### src/rtl/mem_port_arbiter.sv
// mem_port_arbiter: shares one memory port between fetch and data requesters, data first with a fetch anti-starvation streak limit.
// Optional bus-timeout abort is compiled in with `define MEM_ARB_TIMEOUT_EN.
module mem_port_arbiter #(
  parameter int XLEN            = 32,
  parameter int MAX_DATA_STREAK = 4,
  parameter int TIMEOUT_CYCLES  = 255
) (
  input  logic            clk,
  input  logic            reset,
  input  logic            if_req,
  input  logic [XLEN-1:0] if_addr,
  output logic            if_ack,
  output logic [XLEN-1:0] if_rdata,
  output logic            if_err,
  input  logic            d_req,
  input  logic            d_we,
  input  logic [XLEN-1:0] d_addr,
  input  logic [XLEN-1:0] d_wdata,
  output logic            d_ack,
  output logic [XLEN-1:0] d_rdata,
  output logic            d_err,
  output logic            mem_enable,
  output logic            mem_r_w,
  output logic [XLEN-1:0] mem_address,
  output logic [XLEN-1:0] mem_input,
  input  logic [XLEN-1:0] mem_output,
  input  logic            mem_ready
);
  typedef enum logic [1:0] {IDLE, BUSY_I, BUSY_D, DONE} state_t;
  state_t            state_q, state_d;
  logic [3:0]        streak_q, streak_d;
  logic              mem_enable_q, mem_enable_d, mem_r_w_q, mem_r_w_d;
  logic [XLEN-1:0]   mem_address_q, mem_address_d, mem_input_q, mem_input_d;
  logic [XLEN-1:0]   if_rdata_q, if_rdata_d, d_rdata_q, d_rdata_d;
  logic              if_ack_q, if_ack_d, d_ack_q, d_ack_d;
  logic              busy, abort, grant_d;
  assign busy    = state_q == BUSY_I || state_q == BUSY_D;
  assign grant_d = d_req && (!if_req || streak_q != 4'(MAX_DATA_STREAK));
`ifdef MEM_ARB_TIMEOUT_EN
  localparam int TW = $clog2(TIMEOUT_CYCLES + 1);
  logic [TW-1:0] tmo_q;
  logic          if_err_q, d_err_q;
  // the counter holds the number of completed BUSY cycles, so the abort fires on the last one
  assign abort = busy && !mem_ready && tmo_q == TW'(TIMEOUT_CYCLES - 1);
  always_ff @(posedge clk or posedge reset) begin
    if (reset) begin
      tmo_q    <= '0;
      if_err_q <= 1'b0;
      d_err_q  <= 1'b0;
    end else begin
      tmo_q    <= busy ? tmo_q + TW'(1) : '0;
      if_err_q <= abort && state_q == BUSY_I;
      d_err_q  <= abort && state_q == BUSY_D;
    end
  end
  assign if_err = if_err_q;
  assign d_err  = d_err_q;
`else
  assign abort  = 1'b0;
  assign if_err = 1'b0;
  assign d_err  = 1'b0;
`endif
  always_comb begin
    state_d       = state_q;
    streak_d      = streak_q;
    mem_enable_d  = mem_enable_q;
    mem_r_w_d     = mem_r_w_q;
    mem_address_d = mem_address_q;
    mem_input_d   = mem_input_q;
    if_rdata_d    = if_rdata_q;
    d_rdata_d     = d_rdata_q;
    if_ack_d      = 1'b0;
    d_ack_d       = 1'b0;
    case (state_q)
      IDLE: begin
        if (grant_d) begin
          state_d       = BUSY_D;
          mem_enable_d  = 1'b1;
          mem_r_w_d     = d_we;
          mem_address_d = d_addr;
          mem_input_d   = d_wdata;
          streak_d      = !if_req ? 4'd0 : streak_q == 4'(MAX_DATA_STREAK) ? streak_q : streak_q + 4'd1;
        end else if (if_req) begin
          state_d       = BUSY_I;
          mem_enable_d  = 1'b1;
          mem_r_w_d     = 1'b0;
          mem_address_d = if_addr;
          streak_d      = 4'd0;
        end
      end
      BUSY_I, BUSY_D: begin
        if (mem_ready || abort) begin
          state_d      = DONE;
          mem_enable_d = 1'b0;
          if_ack_d     = state_q == BUSY_I;
          d_ack_d      = state_q == BUSY_D;
          if_rdata_d   = mem_ready && state_q == BUSY_I ? mem_output : if_rdata_q;
          d_rdata_d    = mem_ready && state_q == BUSY_D && !mem_r_w_q ? mem_output : d_rdata_q;
        end
      end
      default: state_d = IDLE;
    endcase
  end
  always_ff @(posedge clk or posedge reset) begin
    if (reset) begin
      state_q       <= IDLE;
      streak_q      <= 4'd0;
      mem_enable_q  <= 1'b0;
      mem_r_w_q     <= 1'b0;
      mem_address_q <= '0;
      mem_input_q   <= '0;
      if_rdata_q    <= '0;
      d_rdata_q     <= '0;
      if_ack_q      <= 1'b0;
      d_ack_q       <= 1'b0;
    end else begin
      state_q       <= state_d;
      streak_q      <= streak_d;
      mem_enable_q  <= mem_enable_d;
      mem_r_w_q     <= mem_r_w_d;
      mem_address_q <= mem_address_d;
      mem_input_q   <= mem_input_d;
      if_rdata_q    <= if_rdata_d;
      d_rdata_q     <= d_rdata_d;
      if_ack_q      <= if_ack_d;
      d_ack_q       <= d_ack_d;
    end
  end
  assign mem_enable  = mem_enable_q;
  assign mem_r_w     = mem_r_w_q;
  assign mem_address = mem_address_q;
  assign mem_input   = mem_input_q;
  assign if_rdata    = if_rdata_q;
  assign d_rdata     = d_rdata_q;
  assign if_ack      = if_ack_q;
  assign d_ack       = d_ack_q;
endmodule
### config.mk
export PLATFORM = ihp-sg13g2
export DESIGN_NAME = mem_port_arbiter
export DESIGN_NICKNAME = d
export VERILOG_FILES = /design/src/rtl/mem_port_arbiter.sv
export SDC_FILE = /design/constraint.sdc
export NUM_CORES = 1
export LEC_CHECK = 0
export BUFFER_PORTS_ARGS = -buffer_cell sg13g2_buf_4
export CAP_MARGIN = 20
export CORE_MARGIN = 20
export CORE_UTILIZATION = 35
export CTS_CLUSTER_DIAMETER = 40
export CTS_CLUSTER_SIZE = 7
export DETAILED_ROUTE_END_ITERATION = 6
export PLACE_DENSITY = 0.59
export SYNTH_ARGS = -nofsm -noshare
export SYNTH_HDL_FRONTEND = slang
export SYNTH_SLANG_ARGS = --single-unit
### constraint.sdc
create_clock -name clk -period 4.3 [get_ports clk]
set_input_delay 0.645 -clock clk [delete_from_list [all_inputs] [get_ports clk]]
set_output_delay 0.645 -clock clk [all_outputs]
set_load 0.01 [all_outputs]
==> reports/qor.json <==
{
  "synth_area_per_cell_um2": 23.58,
  "numPlacedInstances": 748,
  "critPathCaptureType": "flip-flop",
  "cts.repair_timing.setup_buffer_count": 0,
  "cpLargestDelayFamily": "buffers and inverters",
  "synth_largest_area_cell": "dfrbpq_1",
  "route.layer.metal2.wl_um": 13190,
  "rr_startpoint": "state_q[0]",
  "numCtsBuffers": 49,
  "place_congestion": 0.6199,
  "dpl.hpwl_um": 23270,
  "layout-drive-gt1-share": 0.3953,
  "violations": "max-fanout violations",
  "slew_viol_final": 0,
  "core_um2": 29720,
  "cts_buffer_depth": 3,
  "antenna_violations_before_repair": 0,
  "gr-max-usage-layer": "Metal2",
  "r2r_end": "mem_address[29]",
  "cts_resized": 0,
  "yosys_most_used_dff": "dfrbpq_1",
  "finalSetupViolCount": 0,
  "tap_cells": 0,
  "grt_util_metal3": 0.1492,
  "crit_path_max_fanout": 8,
  "number_of_global_route_vias_before_repair": 5385,
  "clock-skew-final_ns": 0.007345,
  "synth.top_cells.by_area": "dfrbpq_1 63%, mux2_1 16%, o21ai_1 6.0%",
  "timing.setup.critical_path_class": "reg -> reg",
  "grt_remaining_overflow": 0,
  "synth_most_common_cell": "dfrbpq_1",
  "post_layout_nonfiller_instances": 807,
  "fp-row-count": 45,
  "grt_setup_unrepaired": "false",
  "drt_iter0_markers": 166,
  "grt_use_metal4": 0,
  "cp.buffers_inverters": 5,
  "post_synth_instance_area_um2": 10700,
  "metal3_wirelength_um": 14670,
  "slowest_delay_ns": 0.27,
  "worst_case_setup_margin_in_the_final_layout_ns": 2.548,
  "cells_traversed_along_the_worst_timing_path": "nor2_1 > nand2b_1 > buf_1 > buf_1 > buf_1 > buf_1 > buf_1 > a22oi_1 > o21ai_1",
  "number_of_clock_sinks": 138,
  "drt-pass1-iter-count": 4,
  "die_extent_in_y_um": 214.9,
  "placement.setup.worst_slack_ns": 2.191,
  "timing.final.crit_period_ns": 1.752,
  "cts.htree.levels": 5,
  "grt_pass1_wl_um": 41130,
  "floorplan.initialDensity": 0.3602,
  "drt_drc_violations_left": 0,
  "floorplan.die.width_um": 214.9,
  "hold-path-cell-count": 2,
  "post_synth_most_frequent_cells": "138 x dfrbpq_1, 96 x mux2_1, 71 x o21ai_1, 34 x a22oi_1, 33 x and3_1",
  "tightest_hold_margin_ns": 0.2955,
  "postCtsHoldBufs": 0,
  "finalHoldViolCount": 0,
  "min_from": "mem_enable",
  "num_io_pins": 268,
  "startpoint_type": "flip-flop",
  "synth_top_area_share": 0.6316,
  "library_cell_appearing_most_often_on_the_critical_path": "buf_1",
  "r2r_cells": 9,
  "metal4_wirelength_um": 162,
  "reg2reg_slack_ns": 2.55,
  "globalRouteTotalUtil": 0.08063,
  "fanout_violations": 1,
  "clock.fmax_mhz": 570.9,
  "worst_ep_arrival_time_ns": 1.99,
  "die-area_um2": 46180,
  "synthesis_to_layout_area_growth_pct": 51.42,
  "worst_skew_pair.late_latency_ns": 0.37,
  "fin_setup_tns_ns": 0,
  "worst-slew-pin-transition_ns": 0.3218,
  "nets_final": 933,
  "largest_net_degree_at_the_start_of_global_routing": 17,
  "final_antenna_net_count": 0,
  "ir_drop_v": 0.004923,
  "layout_worst_path_cycle_share": 0.4074,
  "clock_pin_transition_on_the_worst_setup_and_hold_timing_paths_ns": 0.02,
  "cellLeakagePower_nw": 1008,
  "outcome": "complete, but fails checks",
  "clockRootBuffer": "buf_8",
  "route.detailed.wl_per_inst_um": 34.72,
  "post_drt_via_cell_ratio": 5.708,
  "seq_area_frac_synth": 0.6316,
  "cellPowerDensity_nw_per_um2": 378.5,
  "max-cap-violations": 0,
  "hold_end": "mem_enable",
  "yosys_warnings": 1,
  "antenna_cells_inserted": 0,
  "detailroute.via_count": 4606,
  "slowest_stage": "nor2_1",
  "wl_um": 28020,
  "tritoncts": "done",
  "grtUsagemetal2": 0.1753,
  "required_ns": 4.54,
  "synth_cell_type_count": 25,
  "syn-instance-count": 454,
  "hp-class": "reg -> reg",
  "portBuffers": 265,
  "maxSlewHeadroom": 0.8716,
  "synth.ff_latch_count": 138
}
==> registers in the layout (all words and copies together) (netlist names) <==
| signal | count |
|---|---|
| d_ack | 1 |
| d_rdata | 32 |
| if_ack | 1 |
| if_rdata | 32 |
| mem_address | 32 |
| mem_enable | 1 |
| mem_input | 32 |
| mem_r_w | 1 |
| state_q | 2 |
| streak_q | 4 |
==> logic make-up after synthesis <==
family          count (synthesis)  synth area share
flops                         138            0.6316
buf+inv                        46           0.04102
compound gates                108           0.09752
mux                            96            0.1627
simple gates                   65           0.06645
other cells                     1         0.0006780
==> final cells by class <==
cell class              count  area (um2)
tie cells                   2       14.52
clock buffers              49        1504
repair buffers            335        4355
fillers                  1539       13510
flip-flops and latches    138        6760
clock inverters            10       54.43
multi-input cells         269        3498
inverters                   4       23.59
==> metal layers <==
layer,part of all wire,vias up
Metal4,0.0058,0
Metal1,-,2456
Metal3,0.52,51
Metal5,0,-
Metal2,0.47,2099
==> layout by cell type, fill, tap and decap left out, drive strengths merged, types with 2 or more instances in the layout <==
| cell | synthesis | final |
|---|---|---|
| a22oi | 34 | 34 |
| and3 | 33 | 33 |
| nand2b | 2 | 2 |
| dfrbpq | 138 | 138 |
| o21ai | 71 | 71 |
| nor2 | 8 | 8 |
| inv | 4 | 14 |
| nand3b | 3 | 3 |
| nand2 | 9 | 9 |
| buf | 42 | 384 |
| mux2 | 96 | 96 |
| a21oi | 2 | 2 |
| nor4 | 2 | 2 |
| tielo | 1 | 2 |
| nand3 | 4 | 4 |
==> per-stage QoR <==
| step | utilization | instance area (um2) | power (W) |
|---|---|---|---|
| after global routing | 0.5454 | 16210 | 0.006410 |
| after CTS | 0.5454 | 16210 | 0.006193 |
| after floorplan | - | 10710 | 0.003593 |
| final | 0.5454 | 16210 | 0.006135 |
| after detailed placement | 0.4930 | 14650 | 0.004613 |
| after global placement | 0.4930 | 14650 | 0.004599 |
==> power by group <==
group	internal [W]	switching, W
registers	0.00262	0.000269
logic	0.00103	0.000655
clock network	0.00111	0.000455
==> tightest hold or removal path: stages (launching register included) <==
cell	delay (ns)
dfrbpq_1	0.17
nand3_1	0.04
nand2_1	0.04
==> worst max-delay path by stage <==
stage	end	startpoint	cells past startpoint	slack, ns
after floorplan	d_ack	reset	1	1.09
after global placement	d_rdata[26]	mem_ready	7	2.26
after detailed placement	d_rdata[27]	mem_ready	7	2.19
after CTS	mem_address[29]	state_q[1]	9	2.55
after global routing	mem_address[20]	state_q[0]	9	2.38
final	mem_address[29]	state_q[0]	9	2.55
Note: power is estimated with default switching activity, not from simulation.
